[config.mk]
export PLATFORM = ihp-sg13g2
export DESIGN_NAME = i2c_master_byte
export DESIGN_NICKNAME = d
export VERILOG_FILES = /design/src/rtl/i2c_master_byte.sv
export SDC_FILE = /design/constraint.sdc
export NUM_CORES = 1
export LEC_CHECK = 0
export BUFFER_PORTS_ARGS = -buffer_cell sg13g2_buf_2
export CAP_MARGIN = 20
export CORE_MARGIN = 20
export CORE_UTILIZATION = 45
export CTS_CLUSTER_DIAMETER = 50
export CTS_CLUSTER_SIZE = 5
export DETAILED_ROUTE_END_ITERATION = 6
export GPL_TIMING_DRIVEN = 0
export PLACE_DENSITY = 0.64
export SLEW_MARGIN = 10
export SYNTH_ARGS = -nofsm -noshare
export SYNTH_HDL_FRONTEND = slang
export SYNTH_SLANG_ARGS = --single-unit
[constraint.sdc]
create_clock -name clk -period 1.5 [get_ports clk]
set_input_delay 0.075 -clock clk [delete_from_list [all_inputs] [get_ports clk]]
set_output_delay 0.075 -clock clk [all_outputs]
set_load 0.01 [all_outputs]
[src/rtl/i2c_master_byte.sv]
// I2C master bit/byte engine: one START / STOP / WRITE / READ command at a time, open-drain SCL/SDA.
// Define I2C_STRETCH_EN to let a slave stretch SCL (quarter counter freezes while SCL is held low).
//   state   | meaning
//   IDLE    | waiting for a command, bus lines hold their last level
//   START   | four quarters generating a (repeated) start condition
//   STOP    | four quarters generating a stop condition
//   BIT     | nine bit slots of four quarters each (8 data + ack)
//   DONE    | one-cycle response, next command may be accepted
module i2c_master_byte #(
  parameter int QTR_PERIOD = 125,
  parameter int CNT_W      = 16
) (
  input  logic       clk,
  input  logic       rst,
  input  logic       cmd_valid,
  output logic       cmd_ready,
  input  logic [1:0] cmd,
  input  logic [7:0] wr_data,
  input  logic       rd_nack,
  output logic       rsp_valid,
  output logic [7:0] rd_data,
  output logic       ack_nack,
  output logic       rsp_err,
  output logic       bus_owned,
  input  logic       scl_i,
  output logic       scl_oe,
  input  logic       sda_i,
  output logic       sda_oe
);

  localparam logic [1:0] CMD_START = 2'd0;
  localparam logic [1:0] CMD_STOP  = 2'd1;
  localparam logic [1:0] CMD_WRITE = 2'd2;
  localparam logic [1:0] CMD_READ  = 2'd3;
  localparam logic [CNT_W-1:0] TC  = CNT_W'(QTR_PERIOD - 1);

  typedef enum logic [2:0] {S_IDLE, S_START, S_STOP, S_BIT, S_DONE} state_t;

  state_t           state, state_nxt;
  logic [1:0]       qtr, qtr_nxt;
  logic [CNT_W-1:0] cnt, cnt_nxt;
  logic [3:0]       bit_idx, bit_nxt;
  logic [1:0]       cmd_q, cmd_nxt;
  logic [6:0]       tx, tx_nxt;
  logic [7:0]       rx, rx_nxt;
  logic             nack_q, nack_nxt;
  logic             scl_nxt, sda_nxt, own_nxt, err_nxt, ack_nxt;
  logic [7:0]       rd_nxt;
  logic             accept, stretch, tick;

`ifdef I2C_STRETCH_EN
  // Freeze only once SCL has been released but the line is still low.
  assign stretch = !scl_i && !scl_oe &&
                   (((state == S_BIT) && (qtr == 2'd2)) ||
                    (((state == S_START) || (state == S_STOP)) && (qtr == 2'd1)));
`else
  logic scl_unused;
  assign scl_unused = scl_i;
  assign stretch    = 1'b0;
`endif

  assign cmd_ready = (state == S_IDLE) || (state == S_DONE);
  assign rsp_valid = (state == S_DONE);
  assign accept    = cmd_valid && cmd_ready;
  assign tick      = (cnt == TC) && !stretch;

  always_comb begin
    state_nxt = state;
    qtr_nxt   = qtr;
    cnt_nxt   = cnt;
    bit_nxt   = bit_idx;
    cmd_nxt   = cmd_q;
    tx_nxt    = tx;
    rx_nxt    = rx;
    nack_nxt  = nack_q;
    scl_nxt   = scl_oe;
    sda_nxt   = sda_oe;
    own_nxt   = bus_owned;
    err_nxt   = rsp_err;
    rd_nxt    = rd_data;
    ack_nxt   = ack_nack;

    if ((state == S_START) || (state == S_STOP) || (state == S_BIT)) begin
      if (!stretch) cnt_nxt = tick ? '0 : cnt + CNT_W'(1);
      if (tick) qtr_nxt = qtr + 2'd1;
    end

    case (state)
      S_IDLE, S_DONE: begin
        state_nxt = S_IDLE;
        cnt_nxt   = '0;
        qtr_nxt   = 2'd0;
        bit_nxt   = 4'd0;
        if (accept) begin
          cmd_nxt  = cmd;
          tx_nxt   = wr_data[6:0];
          nack_nxt = rd_nack;
          if ((cmd != CMD_START) && !bus_owned) begin
            // Rejected without touching the bus.
            state_nxt = S_DONE;
            err_nxt   = 1'b1;
          end else if (cmd == CMD_START) begin
            state_nxt = S_START;
            sda_nxt   = 1'b0;
          end else if (cmd == CMD_STOP) begin
            state_nxt = S_STOP;
            scl_nxt   = 1'b1;
            sda_nxt   = 1'b1;
          end else begin
            state_nxt = S_BIT;
            scl_nxt   = 1'b1;
            sda_nxt   = (cmd == CMD_WRITE) ? ~wr_data[7] : 1'b0;
          end
        end
      end
      S_START: begin
        if (tick) begin
          case (qtr)
            2'd0: scl_nxt = 1'b0;
            2'd1: sda_nxt = 1'b1;
            2'd2: scl_nxt = 1'b1;
            default: begin
              own_nxt   = 1'b1;
              err_nxt   = 1'b0;
              state_nxt = S_DONE;
            end
          endcase
        end
      end
      S_STOP: begin
        if (tick) begin
          case (qtr)
            2'd0: scl_nxt = 1'b0;
            2'd1: ;
            2'd2: sda_nxt = 1'b0;
            default: begin
              own_nxt   = 1'b0;
              err_nxt   = 1'b0;
              state_nxt = S_DONE;
            end
          endcase
        end
      end
      S_BIT: begin
        if ((qtr == 2'd3) && (cnt == '0)) begin
          if (bit_idx != 4'd8) rx_nxt = {rx[6:0], sda_i};
          else if (cmd_q == CMD_WRITE) ack_nxt = sda_i;
        end
        if (tick) begin
          if (qtr == 2'd1) scl_nxt = 1'b0;
          if (qtr == 2'd3) begin
            scl_nxt = 1'b1;
            if (bit_idx == 4'd8) begin
              sda_nxt   = 1'b0;
              err_nxt   = 1'b0;
              if (cmd_q == CMD_READ) rd_nxt = rx;
              state_nxt = S_DONE;
            end else begin
              bit_nxt = bit_idx + 4'd1;
              tx_nxt  = {tx[5:0], 1'b0};
              if (bit_idx == 4'd7)
                sda_nxt = (cmd_q == CMD_READ) ? ~nack_q : 1'b0;
              else
                sda_nxt = (cmd_q == CMD_WRITE) ? ~tx[6] : 1'b0;
            end
          end
        end
      end
      default: state_nxt = S_IDLE;
    endcase
  end

  always_ff @(posedge clk or posedge rst) begin
    if (rst) begin
      state     <= S_IDLE;
      qtr       <= 2'd0;
      cnt       <= '0;
      bit_idx   <= 4'd0;
      cmd_q     <= CMD_START;
      tx        <= '0;
      rx        <= '0;
      nack_q    <= 1'b0;
      scl_oe    <= 1'b0;
      sda_oe    <= 1'b0;
      bus_owned <= 1'b0;
      rsp_err   <= 1'b0;
      rd_data   <= '0;
      ack_nack  <= 1'b0;
    end else begin
      state     <= state_nxt;
      qtr       <= qtr_nxt;
      cnt       <= cnt_nxt;
      bit_idx   <= bit_nxt;
      cmd_q     <= cmd_nxt;
      tx        <= tx_nxt;
      rx        <= rx_nxt;
      nack_q    <= nack_nxt;
      scl_oe    <= scl_nxt;
      sda_oe    <= sda_nxt;
      bus_owned <= own_nxt;
      rsp_err   <= err_nxt;
      rd_data   <= rd_nxt;
      ack_nack  <= ack_nxt;
    end
  end

endmodule

==> impl_metrics.yaml, run 1 <==
status:
  outcome: "complete, no violations"
synth:
  syn_nets: 310
  synth_seq_cells: 56
  synth_comb_area_leader: "simple AND/OR/NAND/NOR gates"
  ys_seq_area_frac: 0.532
  synth_compound_area_frac: 0.0974
  synth_mux_area_frac: 0.0774
  syn_area_um2: 5160
  postSynthCellCount: 294
  synth_cell_types: 33
  synth_warnings: 1
  synthXorXnorAreaFrac: 0.0366
  ys.flop_type: "dfrbpq_1"
  syn_area_per_cell_um2: 17.5
  synthSimpleGateAreaFrac: 0.227
min_path:
  hold_path_depth: 3
  hold_start: "wr_data[4]"
  min_to: "tx[4]"
  hp-class: "in2reg"
job:
  max_cap_viol_count: 0
route:
  vias: 2296
  drc: 0
  top_layer_used: "Metal4"
  viasPerCell: 6.31
  drt-metal2-wl_um: 4870
  wirelength_um: 9190
  wl_per_cell_um: 25.3
  wl_metal4_um: 193
  firstDrtPassIters: 4
  drtIter0Drc: 132
  wl_metal3_um: 4130
  ant_nets: 0
sta:
  drv_fanout: 0
  tightest_slew_ns: 0.358
  max_freq_mhz: 701
  skew_ns: 0.00783
  hold_ws_ns: 0.0243
  relSlewSlack: 0.857
  slew_viol_final: 0
  min_period_over_period: 0.950
  hold_viol: 0
  finalSetupViolations: 0
  min_period_ns: 1.43
clock_tree:
  clk_path_buf_depth: 2
  cts_tree: "built"
  root_buffer: "buf_4"
  clock_sinks: 56
  cts_htree_levels: 3
  clk_pin_slew_ns: 0.06
  clock_latency_ns: 0.24
  cts_buffers: 9
final_layout:
  n_antenna_cell: 0
  mostFrequentLayoutCells: "54 x dfrbpq_1, 37 x buf_2, 29 x nor2_1"
  drive_above_1_share: 0.195
  design_area_um2: 5960
  final_common_cell: "dfrbpq_1"
  syn2layout_area_growth_pct: 15.5
  nFillCells: 606
  nets: 382
pwr:
  peakVddDrop_mv: 7.83
  pwr_density_cell_nw_per_um2: 508
  p_total_mw: 3.03
  p_leak_nw: 337
floorplan:
  die_area_um2: 21600
  coreArea_um2: 10900
  taps: 0
  die_h_um: 147
  chipWidth_um: 147
  floorplan.initialDensity: 0.474
  rows: 27
  ios: 31
global_routing:
  grt_pass1_vias: 2345
  grt.overflow.total: 0
  antenna_found_initial: 0
  grt_pass1_wl_um: 14500
  grt_start_max_net_pins: 9
  grt_usage: 0.0594
critical_path:
  path_max_fanout: 8
  crit_path_end_kind: "flop"
  critPathArrivalTime_ns: 1.55
  r2r_slack_ns: 0.07
  r2r_cells: 9
  cp.required_ns: 1.62
  critPathLaunchType: "flop"
  crit_type: "reg2reg"
  timing.rr.start: "cnt[0]"
  timing.rr.end: "rx[3]"
placed_design:
  dp_hpwl_um: 6620
  port_buffers: 29
  place_area_um2: 5540
  gp_congestion: 0.470
[worst max-delay path: stages, from the launching register on]
cell and delay [ns]:
dfrbpq_2 0.23, nor4_2 0.15, and3_1 0.16, buf_2 0.09
buf_4 0.12, nand4_1 0.11, buf_2 0.12, nor2_2 0.07
buf_8 0.10, mux2_1 0.16
[power breakdown]
group,total (mW),internal (mW),switching (mW)
registers,2.17,2.12,0.0511
logic,0.321,0.138,0.183
clock network,0.539,0.222,0.317
[synthesized netlist by cell type (3+ instances only)]
master / n / area [µm²]
nor2b_1: 4 / 36.3
buf_1: 5 / 36.3
nand4_1: 7 / 76.2
inv_1: 16 / 87.1
a21o_1: 5 / 63.5
xnor2_1: 4 / 58.1
xor2_1: 9 / 131
mux2_1: 22 / 399
nand3b_1: 4 / 50.8
and2_1: 3 / 27.2
dfrbpq_1: 56 / 2740
a22oi_1: 6 / 65.1
nor3_1: 7 / 63.5
nor4_1: 6 / 65.3
nand2_1: 26 / 189
a21oi_1: 17 / 154
nand2b_1: 4 / 36.3
nor2_1: 30 / 218
or2_1: 3 / 27.2
o21ai_1: 21 / 191
nand3_1: 21 / 191
[how the worst max path moves through the flow]
stage                   from        to  slack, ns
floorplan            cnt[12]     rx[1]       0.17
global placement         rst     tx[2]      -0.22
detailed placement  state[1]    sda_oe      -0.31
CTS                 state[1]  ack_nack      0.006
global route          cnt[5]   cnt[15]     -0.001
finish                cnt[0]     rx[3]       0.07
[registers in the layout (all words and copies together) (netlist names), 2 cells and up]
| signal | cells |
|---|---|
| tx | 7 |
| bit_idx | 4 |
| qtr | 2 |
| rx | 8 |
| state | 3 |
| rd_data | 8 |
| cnt | 16 |
| cmd_q | 2 |
[per-stage QoR]
step / setup TNS (ns) / utilization / worst slack, ns / instances
2_1_floorplan: 0 / - / 0.167 / 294
3_3_place_gp: -13.10 / 0.498 / -0.215 / 323
3_5_place_dp: -7.20 / 0.509 / -0.315 / 339
4_1_cts: 0 / 0.536 / 0.00584 / 356
5_1_grt: -0.00106 / 0.548 / -0.00106 / 364
6_report: 0 / 0.548 / 0.0743 / 364
[metal layers]
layer | up-vias | GRT usage
Metal5 | - | 0
Metal4 | 0 | 0
Metal3 | 40 | 0.0969
Metal2 | 1033 | 0.146
Metal1 | 1223 | -
[layout make-up]
| class | instances | area, µm² | area share |
|---|---|---|---|
| flip-flops and latches | 56 | 2750 | 0.461 |
| multi-input cells | 214 | 2310 | 0.387 |
| repair buffers | 61 | 611 | 0.103 |
| clock buffers | 9 | 131 | 0.0219 |
| inverters | 16 | 90.7 | 0.0152 |
| plain buffers | 8 | 70.8 | 0.0119 |
[kinds of logic after synthesis]
logic type / Yosys count
AOI/OAI and AO/OA: 51
xor gates and xnor gates: 13
muxes: 22
buffers and inverters: 24
DFF: 56
and+or+nand+nor: 128
[timing repair]
action	in CTS	in global routing
pin swaps	5	5
gates resized for setup	11	8
setup buffers	6	5
endpoints found under the hold margin	2	3
endpoints found under the setup margin	42	28
hold buffers	2	3
(Power assumes the default switching activity.)
==> run 2, diff against run 1 <==
- CORE_ASPECT_RATIO: not set -> 1.2
- SKIP_CTS_REPAIR_TIMING: not set -> 1
==> run 2 against run 1 <==
Via count barely moved. Clock skew fell by 0.0013 ns. Critical path type unchanged. Die area up 0.16%. Largest cell class unchanged. Register-to-register slack is essentially flat. Global-route usage about the same. Final area shrank 0.76%. Cell count shrank 0.82%. Flip-flop and latch count stayed put. Setup slack worse by 0.0065 ns. Non-clock buffer count decreased by 3. Count of clock-buffer cells in the layout unchanged.
==> impl_metrics.yaml, run 2 (same netlist as run 1, synthesis figures left out) <==
status:
  outcome: "complete, no violations"
floorplan:
  die_area_um2: 21700
  die_h_um: 157
  coreArea_um2: 11000
  taps: 0
  chipWidth_um: 138
  ios: 31
  rows: 30
  floorplan.initialDensity: 0.467
clock_tree:
  clock_sinks: 56
  clock_latency_ns: 0.24
  cts_htree_levels: 3
  root_buffer: "buf_4"
  cts_buffers: 9
  clk_path_buf_depth: 2
  cts_tree: "built"
  clk_pin_slew_ns: 0.05
sta:
  min_period_ns: 1.43
  skew_ns: 0.00649
  slew_viol_final: 0
  fin_ws_ns: 0.0678
  finalSetupViolations: 0
  drv_fanout: 0
  hold_ws_ns: 0.0112
  max_freq_mhz: 698
  hold_viol: 0
  min_period_over_period: 0.955
  tightest_slew_ns: 0.372
  relSlewSlack: 0.852
final_layout:
  regMostFlops: "cnt"
  nets: 379
  final_cells: 361
  seq_area_um2: 2750
  mostFrequentLayoutCells: "54 x dfrbpq_1, 36 x buf_2, 30 x nor2_1"
  top_regs: "cnt: 16 flops, rd_data: 8 flops, rx: 8 flops"
  design_area_um2: 5910
  nFillCells: 621
  multi_input_area_um2: 2310
  drive_above_1_share: 0.194
  final_common_cell: "dfrbpq_1"
  largest_register_ffs: 16
  syn2layout_area_growth_pct: 14.6
  n_antenna_cell: 0
critical_path:
  crit_slowest_cell: "dfrbpq_1"
  cp.required_ns: 1.62
  crit_path_end_kind: "flop"
  r2r_slack_ns: 0.07
  crit_type: "reg2reg"
  crit_top_cell: "buf_2"
  worstPathCellList: "nor4_2 > and3_1 > buf_2 > buf_2 > nand4_1 > buf_2 > nor2_2 > buf_8 > mux2_1"
  timing.rr.end: "rx[0]"
  timing.rr.start: "cnt[1]"
  path_max_fanout: 8
  crit_start: "cnt[1]"
  r2r_cells: 9
  critPathArrivalTime_ns: 1.55
  critPathLaunchType: "flop"
  slowest_delay_ns: 0.25
route:
  vias: 2297
  wirelength_um: 9320
  ant_nets: 0
  viasPerCell: 6.36
  drc: 0
  drtIter0Drc: 102
  firstDrtPassIters: 4
  wl_per_cell_um: 25.8
min_path:
  hp-class: "in2reg"
  hold_start: "wr_data[5]"
  hold_path_depth: 3
  min_to: "tx[5]"
global_routing:
  grt_pass1_vias: 2307
  grt_usage: 0.0596
  grt_start_max_net_pins: 9
  antenna_found_initial: 0
  grt.overflow.total: 0
  grt_pass1_wl_um: 14500
placed_design:
  place_ws_ns: -0.391
  dp_cells: 340
  port_buffers: 29
  gp_congestion: 0.515
  dp_hpwl_um: 6920
  place_area_um2: 5540
pwr:
  p_leak_nw: 348
  pwr_density_cell_nw_per_um2: 508
  p_total_mw: 3.00
  peakVddDrop_mv: 4.56
job:
  max_cap_viol_count: 0
## run 2: cell types whose count changed in the layout (fill, tap and decap cells not counted), moves of 2 or more
cell and change:
buf_1 +3, buf_4 -2, buf_8 +2, dlygate4sd3_1 -5
## run 2: through the flow
step           setup TNS (ns)   util
2_1_floorplan               0      -
3_3_place_gp           -14.06  0.491
6_report                    0  0.535
5_1_grt                -0.135  0.535
4_1_cts                 -9.20  0.514
3_5_place_dp            -8.20  0.502
## run 2: worst max-delay path, delay by kind of cell, from the launching register on
kind	cells	cell delay [ns]
AND/OR/NAND/NOR	4	0.47
flip-flops	1	0.25
buffers and inverters	4	0.44
multiplexers	1	0.16
## run 2: power breakdown
group          total, mW  internal, mW  switching, mW
Clock              0.526         0.221          0.305
Combinational      0.313         0.133          0.180
Sequential          2.17          2.12         0.0465
Total               3.00          2.47          0.531
## run 2: layout make-up
| type | instances | area share |
|---|---|---|
| Sequential cell | 56 | 0.465 |
| Multi-Input combinational cell | 214 | 0.391 |
| Timing Repair Buffer | 58 | 0.0924 |
| Clock buffer | 9 | 0.0221 |
| Inverter | 16 | 0.0160 |
| Buffer | 8 | 0.0144 |
## run 2: how the worst max path moves through the flow
stage | endpoint | slack [ns] | cells after the start
2_1_floorplan | rx[1] | 0.17 | 6
3_3_place_gp | bit_idx[0] | -0.23 | 2
3_5_place_dp | sda_oe | -0.39 | 11
4_1_cts | sda_oe | -0.41 | 11
5_1_grt | bit_idx[3] | -0.03 | 7
6_report | rx[0] | 0.07 | 9
## run 2: per-layer routing
| layer | vias to the layer above | GRT usage | wire length, µm |
|---|---|---|---|
| Metal3 | 40 | 0.0864 | 3820 |
| Metal2 | 1047 | 0.163 | 5300 |
| Metal4 | 0 | 0 | 202 |
| Metal5 | - | 0 | 0 |
| Metal1 | 1210 | - | - |
==> run 3, diff against run 2 <==
- CORE_MARGIN: 20 -> 22
==> run 3 against run 2 <==
Setup slack worse by 0.010 ns. Power about the same. Critical path depth unchanged. Non-clock buffer count unchanged. Routed wire length rose by 1.7%. Clock power rose by 2%. Count of clock-buffer cells in the layout unchanged. Highest routed layer unchanged. Sequential power is essentially flat. Final area is 0.46% lower. Hold slack gained 0.0039 ns. Maximum frequency shrank 0.73%. Die area grew 5.5%.
==> impl_metrics.yaml, run 3 (same netlist as run 1, synthesis figures left out) <==
clock_tree:
  cts_tree: "built"
  clk_path_buf_depth: 2
  cts_htree_levels: 3
  clock_latency_ns: 0.23
  clk_pin_slew_ns: 0.05
  cts_buffers: 9
  clock_sinks: 56
  root_buffer: "buf_4"
final_layout:
  drive_above_1_share: 0.191
  n_antenna_cell: 0
  mostFrequentLayoutCells: "54 x dfrbpq_1, 38 x buf_2, 30 x nor2_1"
  syn2layout_area_growth_pct: 14.1
  multi_input_area_um2: 2300
  final_common_cell: "dfrbpq_1"
  regMostFlops: "cnt"
  fin_util: 0.533
  seq_area_um2: 2750
  nets: 379
  nFillCells: 625
  largest_register_ffs: 16
  top_regs: "cnt: 16 flops, rd_data: 8 flops, rx: 8 flops"
status:
  outcome: "complete, no violations"
floorplan:
  coreArea_um2: 11000
  ios: 31
  die_h_um: 161
  rows: 30
  taps: 0
  chipWidth_um: 142
  floorplan.initialDensity: 0.467
  die_area_um2: 22900
pwr:
  seqPwrFrac: 0.720
  p_total_mw: 3.00
  p_int_mw: 2.47
  clkPwrFrac: 0.178
  p_leak_nw: 349
  peakVddDrop_mv: 4.38
  p_switching_mw: 0.538
  swShare: 0.179
  pwr_density_cell_nw_per_um2: 510
  combPwrFrac: 0.102
global_routing:
  grt_start_max_net_pins: 9
  grt_pass1_vias: 2337
  grt_pass1_wl_um: 14600
  grt_usage: 0.0567
  grt.overflow.total: 0
  antenna_found_initial: 0
sta:
  max_freq_mhz: 693
  min_period_ns: 1.44
  slew_viol_final: 0
  hold_viol: 0
  drv_fanout: 0
  min_period_over_period: 0.962
  fin_ws_ns: 0.0573
  finalSetupViolations: 0
  relSlewSlack: 0.856
  tightest_slew_ns: 0.362
  skew_ns: 0.00626
critical_path:
  cp.required_ns: 1.62
  critPathArrivalTime_ns: 1.56
  worstPathCellList: "nor4_2 > and3_1 > buf_2 > buf_2 > nand4_1 > buf_2 > nor2_2 > buf_8 > mux2_1"
  path_max_fanout: 8
  crit_type: "reg2reg"
  crit_slowest_cell: "dfrbpq_1"
  crit_family: "simple AND/OR/NAND/NOR gates"
  critPathBufInv: 4
  critPathLaunchType: "flop"
  crit_path_end_kind: "flop"
  crit_top_cell: "buf_2"
  slowest_delay_ns: 0.25
route:
  drtIter0Drc: 115
  wl_per_cell_um: 26.3
  viasPerCell: 6.42
  drc: 0
  wirelength_um: 9480
  ant_nets: 0
  vias: 2319
  firstDrtPassIters: 4
placed_design:
  port_buffers: 29
  dp_hpwl_um: 7070
  place_ws_ns: -0.393
  gp_congestion: 0.467
min_path:
  hp-class: "in2reg"
job:
  max_cap_viol_count: 0
==> run 3: cell types whose count changed in the layout (fill, tap and decap cells not counted) <==
cell    previous run  this run
nor3_2             3         2
buf_4             12        11
buf_2             36        38
nor3_1             5         6
buf_8              4         3
==> run 3: path summary, 6_finish.rpt <==
kind | from | endpoint | slack, ns | depth (start not counted)
hold reg to reg | tx[0] | tx[0] | 0.30 | 2
hold / removal | wr_data[2] | tx[2] | 0.02 | 3
min in group asynchronous | rst | cnt[13] | 0.25 | 3
setup reg to reg | cnt[1] | rx[7] | 0.06 | 9
max in group asynchronous | rst | rd_data[0] | 0.62 | 5
setup / recovery | cnt[1] | rx[7] | 0.06 | 9
==> run 3: power by group through the flow <==
stage,registers [mW],logic [mW],clock network [mW]
3_3_place_gp,2.20,0.265,0
2_1_floorplan,2.18,0.179,0
6_report,2.16,0.307,0.534
3_5_place_dp,2.19,0.286,0
5_1_grt,2.17,0.340,0.592
4_1_cts,2.16,0.286,0.546
==> run 3: metal layers <==
metal	track usage	vias to the layer above	routed length, µm
Metal5	0	-	0
Metal1	-	1217	-
Metal2	0.147	1048	5100
Metal3	0.0860	54	3980
Metal4	0.00101	0	403
==> run 3: area by class of cell <==
cell class	instances	area share
buffer	8	0.0120
clock buffer	9	0.0222
inverter	16	0.0160
multi-input combinational	214	0.391
sequential	56	0.467
timing repair buffer	58	0.0919
==> run 3: through the flow <==
stage | cells | hold slack (ns) | instance area (µm²) | TNS (ns)
floorplan | 294 | 0.185 | 5160 | 0
global placement | 323 | 0.257 | 5420 | -13.89
detailed placement | 339 | 0.260 | 5540 | -8.37
CTS | 348 | 0.00831 | 5670 | -8.94
global route | 361 | 0.00502 | 5890 | -0.0510
finish | 361 | 0.0151 | 5890 | 0
==> run 3: tightest hold or removal path, cell delays in order <==
cell	delay, ns
buf_2	0.06
nand2_1	0.03
nand3_1	0.05
